**config.mk**
```make
export PLATFORM = ihp-sg13g2
export DESIGN_NAME = phy_rx_lane_sync
export DESIGN_NICKNAME = d
export VERILOG_FILES = /design/src/rtl/phy_pkg.sv /design/src/rtl/phy_shift_in.sv /design/src/rtl/phy_rx_lane_sync.sv
export SDC_FILE = /design/constraint.sdc
export NUM_CORES = 1
export LEC_CHECK = 0
export ABC_AREA = 1
export CAP_MARGIN = 15
export CORE_MARGIN = 20
export CORE_UTILIZATION = 30
export DETAILED_ROUTE_END_ITERATION = 8
export DONT_BUFFER_PORTS = 1
export GPL_TIMING_DRIVEN = 0
export SYNTH_ARGS = -nofsm -noshare
export SYNTH_HDL_FRONTEND = slang
export SYNTH_SLANG_ARGS = --single-unit
export TNS_END_PERCENT = 1
```
**constraint.sdc**
```tcl
create_clock -name clk_32f -period 2.6 [get_ports clk_32f]
set_input_delay 0.26 -clock clk_32f [delete_from_list [all_inputs] [get_ports clk_32f]]
set_output_delay 0.26 -clock clk_32f [all_outputs]
set_load 0.01 [all_outputs]
```
**src/rtl/phy_pkg.sv**
```systemverilog
// Shared PHY definitions used by the receive lane synchronizer and the
// transmit-side serializer.
//   COM / IDL       : comma/training and idle characters
//   syncState_t     : receive synchronizer state encoding
//   isControl()     : true for characters that are never forwarded as data
package phy_pkg;

    localparam logic [7:0] COM = 8'hBC;
    localparam logic [7:0] IDL = 8'h7C;

    localparam logic [1:0] SEARCH_ENC = 2'd0;
    localparam logic [1:0] ALIGN_ENC  = 2'd1;
    localparam logic [1:0] LOCKED_ENC = 2'd2;

    typedef enum logic [1:0] {
        SEARCH = SEARCH_ENC,
        ALIGN  = ALIGN_ENC,
        LOCKED = LOCKED_ENC
    } syncState_t;

    function automatic logic isControl(input logic [7:0] b);
        return (b == COM) || (b == IDL);
    endfunction

endpackage

```
**src/rtl/phy_shift_in.sv**
```systemverilog
// Serial-to-parallel front end of the lane synchronizer.
// Ports:
//   clk      in   bit-rate clock
//   rstN     in   asynchronous active-low reset
//   serialIn in   serial data, MSB first
//   clearCnt in   synchronous clear of the bit counter
//   window   out  8-bit byte window including the bit being sampled now
//   bitCnt   out  position within the current byte (0..7, wraps)
module phy_shift_in (
    input  logic       clk,
    input  logic       rstN,
    input  logic       serialIn,
    input  logic       clearCnt,
    output logic [7:0] window,
    output logic [2:0] bitCnt
);

    // The byte shift register is 8 bits wide, but its oldest bit is shifted
    // out on the same edge it would be compared, so only the 7 youngest bits
    // are stored; the live serial input supplies the 8th window bit.
    logic [6:0] histReg;

    assign window = {histReg, serialIn};

    always_ff @(posedge clk or negedge rstN) begin
        if (!rstN) begin
            histReg <= '0;
            bitCnt  <= '0;
        end else begin
            histReg <= window[6:0];
            bitCnt  <= clearCnt ? 3'd0 : bitCnt + 3'd1;
        end
    end

endmodule

```
**src/rtl/phy_rx_lane_sync.sv**
```systemverilog
// Receive-side lane synchronizer. Hunts for COM at any bit offset, locks
// byte alignment after LOCK_CNT consecutive aligned COMs, then forwards
// aligned data bytes (COM/IDL are dropped).
// Ports:
//   clk_32f      in   bit-rate clock, rising edge
//   reset        in   asynchronous active-low reset
//   serial_in    in   serial data, MSB first
//   data_out     out  last aligned data byte (held between boundaries)
//   valid_out    out  data_out holds a data byte
//   byte_strobe  out  one-cycle pulse on each aligned byte boundary
//   active       out  lane locked; sticky until reset
module phy_rx_lane_sync
    import phy_pkg::*;
#(
    parameter int LOCK_CNT = 4
) (
    input  logic       clk_32f,
    input  logic       reset,
    input  logic       serial_in,
    output logic [7:0] data_out,
    output logic       valid_out,
    output logic       byte_strobe,
    output logic       active
);

    localparam logic [3:0] LOCK_TARGET = 4'(LOCK_CNT);

    syncState_t state, stateNext;
    logic [3:0] comCnt, comCntNext;
    logic [7:0] window;
    logic [2:0] bitCnt;
    logic       clearCnt;
    logic       boundary;
    logic [7:0] dataNext;
    logic       validNext, strobeNext, activeNext;

    // While searching, the counter is pinned at 0 so that the edge finding
    // COM leaves it at 0 and the next boundary lands exactly 8 edges later.
    assign clearCnt = (state == SEARCH);
    assign boundary = (bitCnt == 3'd7);

    phy_shift_in u_shiftIn (
        .clk      (clk_32f),
        .rstN     (reset),
        .serialIn (serial_in),
        .clearCnt (clearCnt),
        .window   (window),
        .bitCnt   (bitCnt)
    );

    always_ff @(posedge clk_32f or negedge reset) begin
        if (!reset) begin
            state       <= SEARCH;
            comCnt      <= '0;
            data_out    <= '0;
            valid_out   <= 1'b0;
            byte_strobe <= 1'b0;
            active      <= 1'b0;
        end else begin
            state       <= stateNext;
            comCnt      <= comCntNext;
            data_out    <= dataNext;
            valid_out   <= validNext;
            byte_strobe <= strobeNext;
            active      <= activeNext;
        end
    end

    always_comb begin
        stateNext  = state;
        comCntNext = comCnt;
        dataNext   = data_out;
        validNext  = valid_out;
        strobeNext = 1'b0;
        activeNext = active;
        case (state)
            SEARCH: begin
                if (window == COM) begin
                    stateNext  = ALIGN;
                    comCntNext = 4'd1;
                    strobeNext = 1'b1;
                end
            end
            ALIGN: begin
                if (boundary) begin
                    strobeNext = 1'b1;
                    if (window == COM) begin
                        comCntNext = comCnt + 4'd1;
                        if (comCnt + 4'd1 == LOCK_TARGET) begin
                            stateNext  = LOCKED;
                            activeNext = 1'b1;
                        end
                    end else begin
                        // Broken run: the hunt resumes on the next edge.
                        comCntNext = 4'd0;
                        stateNext  = SEARCH;
                    end
                end
            end
            LOCKED: begin
                if (boundary) begin
                    strobeNext = 1'b1;
                    if (isControl(window)) begin
                        validNext = 1'b0;
                    end else begin
                        dataNext  = window;
                        validNext = 1'b1;
                    end
                end
            end
            default: stateNext = SEARCH;
        endcase
    end

endmodule

```
Yosys cells after proc, flatten, opt, wreduce, memory -nomap -nowiden. Cells that the tools add are included.

Register bits: 27. Word-level logic and storage cells: 44.

$add $sub $neg: 2. Equality and inequality tests: 9. Multiplexer cells: 14. Bitwise logic cells: 2. Reductions and logical operators: 9.

Operator list (count): 2-to-1 mux 4 bit (3); equality test 8 x 7 -> 1 bit (second input constant) (1); equality test 8 bit (second input constant) (1); 2-to-1 mux 2 bit (4); one-hot mux 4 bit (2 select lines) (1); AND reduction 4 bit (2); one-hot mux 2 bit (3 select lines) (1); AND reduction 3 bit (2); adder 4 x 1 -> 4 bit (second input constant) (1); equality test 4 x 3 -> 1 bit (second input constant) (1); != test 2 bit (second input constant) (2); adder 3 x 1 -> 3 bit (second input constant) (1); equality test 3 bit (second input constant) (1); 2-to-1 mux 1 bit (3); 2-to-1 mux 3 bit (1); != test 3 bit (second input constant) (1); equality test 2 x 1 -> 1 bit (second input constant) (1); equality test 2 bit (second input constant) (1); zero test 2 bit (1); NOT 1 bit (2); one-hot mux 1 bit (2 select lines) (1); AND reduction 2 bit (1); nonzero test 2 bit (1); OR reduction 2 bit (1); logical OR 1 bit (1).

Longest topological paths before layout. Gate-level depths: netlist of run 1.

Depth after elaboration: 6. Gate-level depth with buffers: 9.

Modules after synthesis. Synthesis of run 1 repeated with hierarchy kept, for this count alone.

Cells, all modules: 120. Area total of the unflattened synthesis: 2164.6 sq um.

Modules (own cells, without submodules): phy_rx_lane_sync (times used 1, cells each 100, area an instance 1582.2 sq um, seq. area each 832.8 sq um); phy_shift_in (times used 1, cells each 20, area an instance 582.4 sq um, seq. area each 489.9 sq um).

Least setup slack after synthesis of run 1. No wires, ideal clock.

Path type: input to register. From: input port serial_in. To: register data_out[1]. Arrival: 783 ps. Required time: 2473 ps. Slack: 1690 ps. Stages on the path: 8. Path buffers: 1. Cell sequence: inv_1 nand2_1 nor3_2 o21ai_1 nand2_2 buf_4 nand2_1 o21ai_1.

Longest elaborated chain between the ends: 4. Elaborated cells on any way between the ends: 5.

Ends and longest elaborated chain: start: declaration (RTL line phy_rx_lane_sync.sv:19) `input logic serial_in,`; equality test 8 bit or equality test 8 x 7 -> 1 bit (tied branches) (RTL line phy_pkg.sv:22) `return (b == COM) || (b == IDL);`; logical OR 1 bit * (RTL line phy_pkg.sv:22); NOT 1 bit (no source line) *; AND reduction 3 bit (no source line) *; end signal: assignment (RTL line phy_rx_lane_sync.sv:62) `data_out <= dataNext;`; end: declaration (RTL line phy_rx_lane_sync.sv:20) `output logic [7:0] data_out,`.

Mark *: on every way between the ends. The rest lies on a longest branch, timed or not. A chain may end at the register's enable or synchronous reset.

Worst setup path in the final report of run 1.
From: register u_shiftIn.bitCnt[0]. To: register data_out[2].

Longest elaborated chain between the ends: 2.

Ends and longest elaborated chain: start: declaration (RTL line phy_shift_in.sv:15) `output logic [2:0] bitCnt`; start signal: assignment (RTL line phy_shift_in.sv:31) `bitCnt <= clearCnt ? 3'd0 : bitCnt + 3'd1;`; equality test 3 bit (RTL line phy_rx_lane_sync.sv:40) `assign boundary = (bitCnt == 3'd7);`; AND reduction 3 bit (no source line).

No other way between the ends.

==> summary.md, run 1 <==
| Metric | Value |
|---|---|
| GR Util Metal2 | `0.0844` |
| Fmax | `0.843 GHz` |
| Drt wl/cell | `23.2 um` |
| Worst setup path class | `reg2reg` |
| Metal3 usage | `0.0382` |
| Post-synthesis sequential area ratio | `0.624` |
| FP Rows | `21` |
| WP data required | `2.66 ns` |
| Drt first pass iters | `4` |
| Mapped Nets | `129` |
| RSZ-0062 raised after global routing | `no` |
| CP max-delay cell | `dfrbpq_1` |
| Die Span X | `124 um` |
| Inserted Clock Buffers | `5` |
| Mapped Avg Cell Area | `16.8 um^2` |
| Multiplexer share of the synthesized area | `0` |
| Rel. slew slack | `0.905` |
| Crit path DAT | `1.24 ns` |
| Tapcell count | `0` |
| Yosys top cell by area | `dfrbpq_1` |
| Worst Setup End Kind | `flop` |
| First-pass GRT wire length | `4950 um` |
| Vias in the first global route | `785` |
| Area share of and/or/nand/nor cells after synthesis | `0.237` |
| Buffers & Inverters on Critical Path | `2` |
| Hold Path Class | `in2reg` |
| Fraction of synthesized cell area in xor and xnor cells | `0.0205` |
| Startpoint class of the critical path | `flop` |
| Max-fanout violation count | `0` |
| Initial DRC Count | `20` |
| Synth Register Bits | `27` |
| Status | `finished clean` |
| Grt ovf | `0` |
| Final wirelength | `3080 um` |
| Antenna-violating nets left | `0` |
| Busiest grt layer | `Metal2` |
| Crit path cell chain | `nand3_1, nor2_2, nand2_2, buf_4, buf_1, o21ai_1` |
| VDD IR max | `1.15 mV` |
| CTS tree | `done` |
| Slowest stage delay, CP | `0.23 ns` |
| Clock slew at reported path FFs | `0.05 ns` |
| Largest delay share family, worst path | `simple AND/OR/NAND/NOR gates` |
| GRT Metal4 Usage | `0` |
| Compound-Gate Fraction of Synth Area | `0.0642` |
| Share of post-route cells with drive strength above 1 | `0.113` |
| CTS max path bufs | `2` |
| Root buffer cell | `buf_4` |
| Mapped Area | `0.00212 mm^2` |
| Share of the synthesized area in the top cell type | `0.624` |
| Static leakage | `284 nW` |
| Area contributors post-synth | `dfrbpq_1, nand2_1, o21ai_1, inv_1, nor2_1` |
| Max-slew violation count | `0` |
| Post-DP HPWL | `2320 um` |
| Final setup viols | `0` |
| Die area | `0.0154 mm^2` |
| Synth unique cells | `17` |
| Largest net degree at the start of global routing | `28` |
| Pwr/cell area | `330 mW/mm^2` |
| Maxcap violations | `0` |
| Worst Path Max Fanout | `8` |
| Residual DRC | `0` |
| Nets | `137` |
| Setup TNS | `0 ns` |
| Post-CTS Setup Repair Bufs | `0` |
| Most frequent cells in the layout | `nand2_1, dfrbpq_1, inv_1` |
| Port-buffer cells | `0` |
| Commonest non-fill, non-tap cell in the layout | `nand2_1` |
| CTS H-Tree Depth | `2` |
| Post-route minimum period | `1.19 ns` |
| # diodes | `0` |
| Routed vias/inst | `6.19` |
| Gr usage total | `0.0291` |
| Skew final | `0.00357 ns` |
| Area growth syn-to-layout | `4.02%` |
| Ports | `14` |
| PostCTS Resize Cnt | `0` |
| Synth warn | `1` |
| Initial core utilization | `0.320` |
| CORE AREA | `0.00663 mm^2` |
| Syn Inst Count | `126` |
| Clock Latency Late Sink | `0.19 ns` |
| Die height | `124 um` |
| Final period utilization | `0.456` |
| Final cell count without fillers | `133` |
| Post-CTS Hold Buffers | `0` |
| Routed vias | `823` |
| Initial antenna violation count | `0` |
| Clock sink count | `27` |
| Placed cell count | `127` |
| Largest family of logic cells by synthesized area | `simple AND/OR/NAND/NOR gates` |
| Worst slew pin tran | `0.239 ns` |
| Final Hold Fails | `0` |
| GPL Wtd Cong | `0.459` |
==> worst paths after layout <==
check                                               startpoint                              to  slack (ns)  cells after the start
worst max register to register   u_shiftIn.bitCnt[0]$_DFF_PN0_         data_out[2]$_DFFE_PN0P_        1.41                      6
worst max-delay path             u_shiftIn.bitCnt[0]$_DFF_PN0_         data_out[2]$_DFFE_PN0P_        1.41                      6
worst min register to register  u_shiftIn.histReg[0]$_DFF_PN0_  u_shiftIn.histReg[1]$_DFF_PN0_        0.22                      0
min in group asynchronous                                reset         data_out[0]$_DFFE_PN0P_        0.16                      0
max in group asynchronous                                reset         data_out[3]$_DFFE_PN0P_        2.42                      0
worst min-delay path                                 serial_in  u_shiftIn.histReg[0]$_DFF_PN0_        0.09                      0
==> Yosys cell counts <==
cell and instances:
nand2b_1 3, nand3_1 4, nor2_1 12, nand2_1 33, o21ai_1 11, a21oi_1 4
inv_1 16, nor2_2 3, nor3_1 1, buf_4 1, nand4_1 2, inv_2 2
xor2_1 2, xnor2_1 1, dfrbpq_1 27, nand2_2 3, nor3_2 1
==> logic make-up after synthesis <==
logic type / count (synthesis)
compound gates: 15
xor+xnor: 3
buf+inv: 19
flops: 27
simple gates: 62
==> cell type report <==
cell class | instances | area [um^2]
fill | 435 | 4420
sequential | 27 | 1320
multi-input combinational | 80 | 682
inverter | 18 | 102
clock buffer | 5 | 72.6
buffer | 1 | 14.5
timing repair buffer | 1 | 7.26
clock inverter | 1 | 5.44
==> power breakdown <==
part / switching (W) / internal (W)
sequential: 0.00000683 / 0.000556
combinational: 0.00000525 / 0.00000324
clock: 0.0000842 / 0.0000723
total: 0.0000963 / 0.000632
==> flip-flops by register name, indices dropped and copies added, names as in the netlist <==
signal / count
data_out: 8
u_shiftIn.histReg: 7
comCnt: 4
u_shiftIn.bitCnt: 3
state: 2
active: 1
byte_strobe: 1
valid_out: 1
==> metrics by stage <==
step / hold slack (ns) / utilization / total power, W / setup WS (ns) / cell area [um^2]
2_1_floorplan: 0.202 / - / 0.000575 / 1.69 / 2120
3_3_place_gp: 0.208 / 0.320 / 0.000578 / 1.55 / 2120
3_5_place_dp: 0.207 / 0.321 / 0.000579 / 1.36 / 2130
4_1_cts: 0.0857 / 0.333 / 0.000736 / 1.38 / 2210
5_1_grt: 0.0722 / 0.333 / 0.000752 / 1.28 / 2210
6_report: 0.0890 / 0.333 / 0.000728 / 1.41 / 2210
==> routing by layer <==
layer   wire, um  up-vias
Metal5         0        -
Metal4       123        0
Metal3      1200       20
Metal2      1760      375
Metal1         -      428
(Power assumes the default switching activity.)
==> inputs of run 2 (changes only) <==
Clock period 2.6 ns to 1.21 ns, I/O delays scaled along.
==> run 2 against run 1 <==
Total power is 120% higher. Fmax is 14% higher. Clock-buffer cell count stayed put. Critical path type unchanged. Global-route usage hardly changed. Sequential power is 110% higher. Die area stayed put. Highest routed layer unchanged.
==> summary.md, run 2 (synthesis gave the netlist of run 1 again) <==
| Metric | Value |
|---|---|
| Status | `finished clean` |
| Final Hold Fails | `0` |
| Final period utilization | `0.861` |
| Slowest stage delay, CP | `0.22 ns` |
| Routed vias/inst | `6.09` |
| Regs by FF count | `data_out x8, u_shiftIn.histReg x7, comCnt x4` |
| Setup TNS | `0 ns` |
| # diodes | `0` |
| Residual DRC | `0` |
| Static leakage | `282 nW` |
| Max-slew violation count | `0` |
| Comb power frac | `0.013` |
| Worst Setup End Kind | `flop` |
| Post-route cell area | `0.00225 mm^2` |
| WP data required | `1.27 ns` |
| CTS tree | `done` |
| Die area | `0.0154 mm^2` |
| Length of routed Metal4 wiring | `115 um` |
| Reg with most FFs | `data_out` |
| Grt ovf | `0` |
| Initial core utilization | `0.320` |
| VDD IR max | `2.47 mV` |
| Final wirelength | `3120 um` |
| Tapcell count | `0` |
| Crit path DAT | `1.10 ns` |
| Initial antenna violation count | `0` |
| Buffers & Inverters on Critical Path | `4` |
| Final cell count without fillers | `138` |
| Post-route minimum period | `1.04 ns` |
| CP max-delay cell | `dfrbpq_1` |
| Net Sw Power | `0.000206 W` |
| First-pass GRT wire length | `5000 um` |
| Worst setup path class | `reg2reg` |
| Routed wl Metal3 | `1210 um` |
| Tot Pwr | `0.00157 W` |
| Startpoint class of the critical path | `flop` |
| Clock network power share | `0.214` |
| Nets | `142` |
| Worst Path Max Fanout | `8` |
| Largest register FFs | `8` |
| Initial DRC Count | `14` |
| Fmax | `0.960 GHz` |
| Hold Path Class | `in2async` |
| RSZ-0062 raised after global routing | `no` |
| CTS max path bufs | `2` |
| Clock Latency Late Sink | `0.19 ns` |
| Clock slew at reported path FFs | `0.05 ns` |
| Max-fanout violation count | `0` |
| Metal2 Wirelength | `1800 um` |
| Hold WS | `0.0229 ns` |
| Crit path cell chain | `inv_1, nor2_2, inv_1, nor2_2, nand2_2, buf_4, buf_2, o21ai_1` |
| GPL Wtd Cong | `0.459` |
| Area growth syn-to-layout | `6.24%` |
| Commonest non-fill, non-tap cell in the layout | `nand2_1` |
| Most frequent cells in the layout | `nand2_1, dfrbpq_1, inv_1` |
| Pint | `0.00136 W` |
| Port-buffer cells | `0` |
| Inserted Clock Buffers | `5` |
| CTS H-Tree Depth | `2` |
| Pwr/cell area | `695 mW/mm^2` |
| Vias in the first global route | `789` |
| Skew final | `0.00440 ns` |
| Reg power frac | `0.773` |
| Final setup viols | `0` |
| Die Span X | `124 um` |
| Largest net degree at the start of global routing | `28` |
| DP Area | `0.00213 mm^2` |
| Largest delay share family, worst path | `buffers and inverters` |
| Drt wl/cell | `22.6 um` |
| Post-DP HPWL | `2320 um` |
| Routed vias | `841` |
| CORE AREA | `0.00663 mm^2` |
| Drt first pass iters | `4` |
| FP Rows | `21` |
| Switching Fraction | `0.132` |
| Rel. slew slack | `0.905` |
| Placed cell count | `127` |
| Maxcap violations | `0` |
| Antenna-violating nets left | `0` |
| Die height | `124 um` |
| Clock sink count | `27` |
| Share of post-route cells with drive strength above 1 | `0.116` |
| Worst slew pin tran | `0.239 ns` |
| Root buffer cell | `buf_4` |
| Ports | `14` |
| Gr usage total | `0.0294` |
## run 2: cell types whose count changed in the layout (fill, tap and decap cells not counted), sizes merged
cell	delta
buf	+4
dlygate4sd3	+1
## run 2: repair_timing
action	4_1_cts	5_1_grt
hold endpoints to repair	1	0
endpoints found under the setup margin	1	6
cloned	0	0
pin swaps	1	0
resized for setup	0	1
setup buffers	1	3
hold buffers	1	0
## run 2: cell type report
type	instances	area (um^2)
Fill cell	429	4380
Timing Repair Buffer	6	54.4
Clock buffer	5	72.6
Sequential cell	27	1320
Multi-Input combinational cell	80	682
Buffer	1	14.5
Inverter	18	102
Clock inverter	1	5.44
## run 2: per-layer routing
metal,global-route usage,share of wire,vias to the layer above
Metal5,0,0,-
Metal1,-,-,438
Metal3,0.0388,0.39,20
Metal4,0,0.037,0
Metal2,0.0847,0.57,383
## run 2: path summary, 6_finish.rpt
path | slack, ns | endpoint | cells past startpoint | start
setup / recovery | 0.17 | data_out[2]$_DFFE_PN0P_ | 8 | state[1]$_DFFE_PN0P_
min in group clk_32f | 0.06 | data_out[0]$_DFFE_PN0P_ | 2 | serial_in
hold / removal | 0.02 | data_out[0]$_DFFE_PN0P_ | 0 | reset
max in group asynchronous | 1.16 | data_out[3]$_DFFE_PN0P_ | 0 | reset
setup reg to reg | 0.17 | data_out[2]$_DFFE_PN0P_ | 8 | state[1]$_DFFE_PN0P_
hold reg to reg | 0.22 | u_shiftIn.histReg[1]$_DFF_PN0_ | 0 | u_shiftIn.histReg[0]$_DFF_PN0_
## run 2: stage by stage
step	worst slack, ns	util
floorplan	0.383	-
global placement	0.227	0.320
detailed placement	0.0108	0.321
CTS	0.0127	0.336
global route	0.0774	0.340
finish	0.169	0.340
## run 2: power by group through the flow
stage	logic (W)	clock network, W	registers [W]
after floorplan	0.0000151	0	0.00122
after global placement	0.0000176	0	0.00122
after detailed placement	0.0000183	0	0.00123
after CTS	0.0000206	0.000352	0.00121
after global routing	0.0000236	0.000383	0.00121
final	0.0000204	0.000336	0.00121
==> inputs of run 3 (changes only) <==
Settings changed: CELL_PAD_IN_SITES_DETAIL_PLACEMENT set to 1, CELL_PAD_IN_SITES_GLOBAL_PLACEMENT set to 2, PLACE_DENSITY_LB_ADDON set to 0.1.
==> run 3 against run 2 <==
Sequential share of layout area rose by 0.19 points. Utilization down 0.11 points. Critical path depth did not move. Sequential cell count stayed put. Clock skew about the same. First-iteration DRC count grew 140%. Combinational power fell by 3%. Clock-buffer cell count unchanged. Via count down 4.6%. Final cell count fell by 0.72%. Fmax is 0.56% lower. Critical path type unchanged. Critical endpoint is now data_out[1]$_DFFE_PN0P_. Largest cell class unchanged.
==> summary.md, run 3 (synthesis gave the netlist of run 1 again) <==
| Metric | Value |
|---|---|
| RSZ-0062 raised after global routing | `no` |
| Slowest stage delay, CP | `0.22 ns` |
| Vias in the first global route | `905` |
| Worst Path Max Fanout | `8` |
| Worst slew pin tran | `0.236 ns` |
| Crit path cell chain | `nand2_1, nor3_2, o21ai_1, nand2_2, buf_4, buf_2, nand2_1, o21ai_1` |
| Reg power frac | `0.770` |
| Initial DRC Count | `34` |
| Die height | `124 um` |
| Startpoint class of the critical path | `flop` |
| CORE AREA | `0.00663 mm^2` |
| Clock Latency Late Sink | `0.20 ns` |
| Largest register FFs | `8` |
| Tapcell count | `0` |
| GPL Wtd Cong | `0.465` |
| CTS max path bufs | `2` |
| Switching Fraction | `0.134` |
| Die area | `0.0154 mm^2` |
| CTS tree | `done` |
| Gr usage total | `0.0329` |
| Top sig layer | `Metal4` |
| Max-slew violation count | `0` |
| Maxcap violations | `0` |
| FP Rows | `21` |
| Worst-case reg-to-reg path depth | `8` |
| Area growth syn-to-layout | `5.90%` |
| Crit path DAT | `1.11 ns` |
| Drt wl/cell | `24.4 um` |
| Clock sink count | `27` |
| Initial core utilization | `0.320` |
| Initial antenna violation count | `0` |
| Die Span X | `124 um` |
| Clock slew at reported path FFs | `0.05 ns` |
| R2r setup slk | `0.16 ns` |
| Share of post-route cells with drive strength above 1 | `0.117` |
| Hold Path Class | `in2async` |
| Reg with most FFs | `data_out` |
| CP max-delay cell | `dfrbpq_1` |
| Status | `finished clean` |
| Root buffer cell | `buf_4` |
| First-pass GRT wire length | `5590 um` |
| Comb power frac | `0.013` |
| Inserted Clock Buffers | `5` |
| Ports | `14` |
| Pint | `0.00136 W` |
| Routed vias | `802` |
| Max-fanout violation count | `0` |
| Worst r2r src | `u_shiftIn.histReg[4]$_DFF_PN0_` |
| Final setup viols | `0` |
| Most frequent cells in the layout | `nand2_1, dfrbpq_1, inv_1` |
| Antenna-violating nets left | `0` |
| Placed cell count | `127` |
| Final core occ | `0.339` |
| Metal2 Wirelength | `1750 um` |
| Pwr/cell area | `699 mW/mm^2` |
| Largest net degree at the start of global routing | `28` |
| CP Launch Point | `u_shiftIn.histReg[4]$_DFF_PN0_` |
| Skew final | `0.00462 ns` |
| Net Sw Power | `0.000211 W` |
| Final cell count without fillers | `137` |
| Clock network power share | `0.218` |
| Worst Setup End Kind | `flop` |
| Routed wl Metal3 | `1600 um` |
| Fmax | `0.955 GHz` |
| Tot Pwr | `0.00157 W` |
| Rel. slew slack | `0.906` |
| Final wirelength | `3340 um` |
| Static leakage | `271 nW` |
| CTS H-Tree Depth | `2` |
| VDD IR max | `3.80 mV` |
| Grt ovf | `0` |
| Port-buffer cells | `0` |
| Length of routed Metal4 wiring | `2 um` |
| Post-DP HPWL | `2420 um` |
| Worst reg2reg endpoint | `data_out[1]$_DFFE_PN0P_` |
| Final Hold Fails | `0` |
| Post-route minimum period | `1.05 ns` |
| Regs by FF count | `data_out x8, u_shiftIn.histReg x7, comCnt x4` |
| WP data required | `1.28 ns` |
| Final period utilization | `0.866` |
| Commonest non-fill, non-tap cell in the layout | `nand2_1` |
| Routed vias/inst | `5.85` |
| Residual DRC | `0` |
| Worst setup path class | `reg2reg` |
| # diodes | `0` |
| Nets | `141` |
| Number of fill cells | `473` |
| Setup TNS | `0 ns` |
| Drt first pass iters | `2` |
-- run 3: cell count changes in the layout (fill, tap and decap cells not counted) --
cell,before,now
buf_1,4,3
-- run 3: cell type report --
type	instances	area [um^2]	share of cell area
clock buffers	5	72.6	0.0323
plain buffers	1	14.5	0.00646
repair buffers	5	47.2	0.0210
inverters	18	102	0.0452
multi-input cells	80	682	0.304
clock inverters	1	5.44	0.00242
flip-flops and latches	27	1320	0.589
-- run 3: stage by stage --
step	hold slack, ns	worst slack [ns]	instance area [um^2]
after floorplan	0.153	0.383	2120
after global placement	0.154	0.154	2120
after detailed placement	0.155	0.00535	2130
after CTS	0.0229	0.0651	2230
after global routing	0.00875	0.00515	2250
final	0.0195	0.163	2250
-- run 3: critical path, delay by kind of cell, from the launching register on --
family	cells	cell delay (ns)
compound gates	2	0.13
buf+inv	2	0.22
flops	1	0.22
simple gates	4	0.35
-- run 3: repair_timing --
action / 4_1_cts / 5_1_grt
hold buffers: 1 / 0
setup buffers: 1 / 2
setup endpoints to repair: 1 / 4
endpoints found under the hold margin: 1 / 0
pin swaps: 1 / 1
resized for setup: 1 / 0
-- run 3: metal layers --
layer,vias to the layer above,track usage
Metal1,437,-
Metal2,363,0.0711
Metal3,2,0.0615
Metal4,0,0
Metal5,-,0
-- run 3: worst max-delay path by stage --
stage / endpoint
floorplan: data_out[1]$_DFFE_PN0P_
detailed placement: data_out[1]$_DFFE_PN0P_
finish: data_out[1]$_DFFE_PN0P_
CTS: data_out[1]$_DFFE_PN0P_
global placement: data_out[1]$_DFFE_PN0P_
global route: comCnt[1]$_DFFE_PN0P_
-- run 3: power by group through the flow --
stage               Combinational (W)  Clock [W]  Sequential, W
CTS                         0.0000204   0.000362        0.00121
global placement            0.0000181          0        0.00122
finish                      0.0000198   0.000342        0.00121
global route                0.0000234   0.000391        0.00121
detailed placement          0.0000183          0        0.00122
floorplan                   0.0000151          0        0.00122
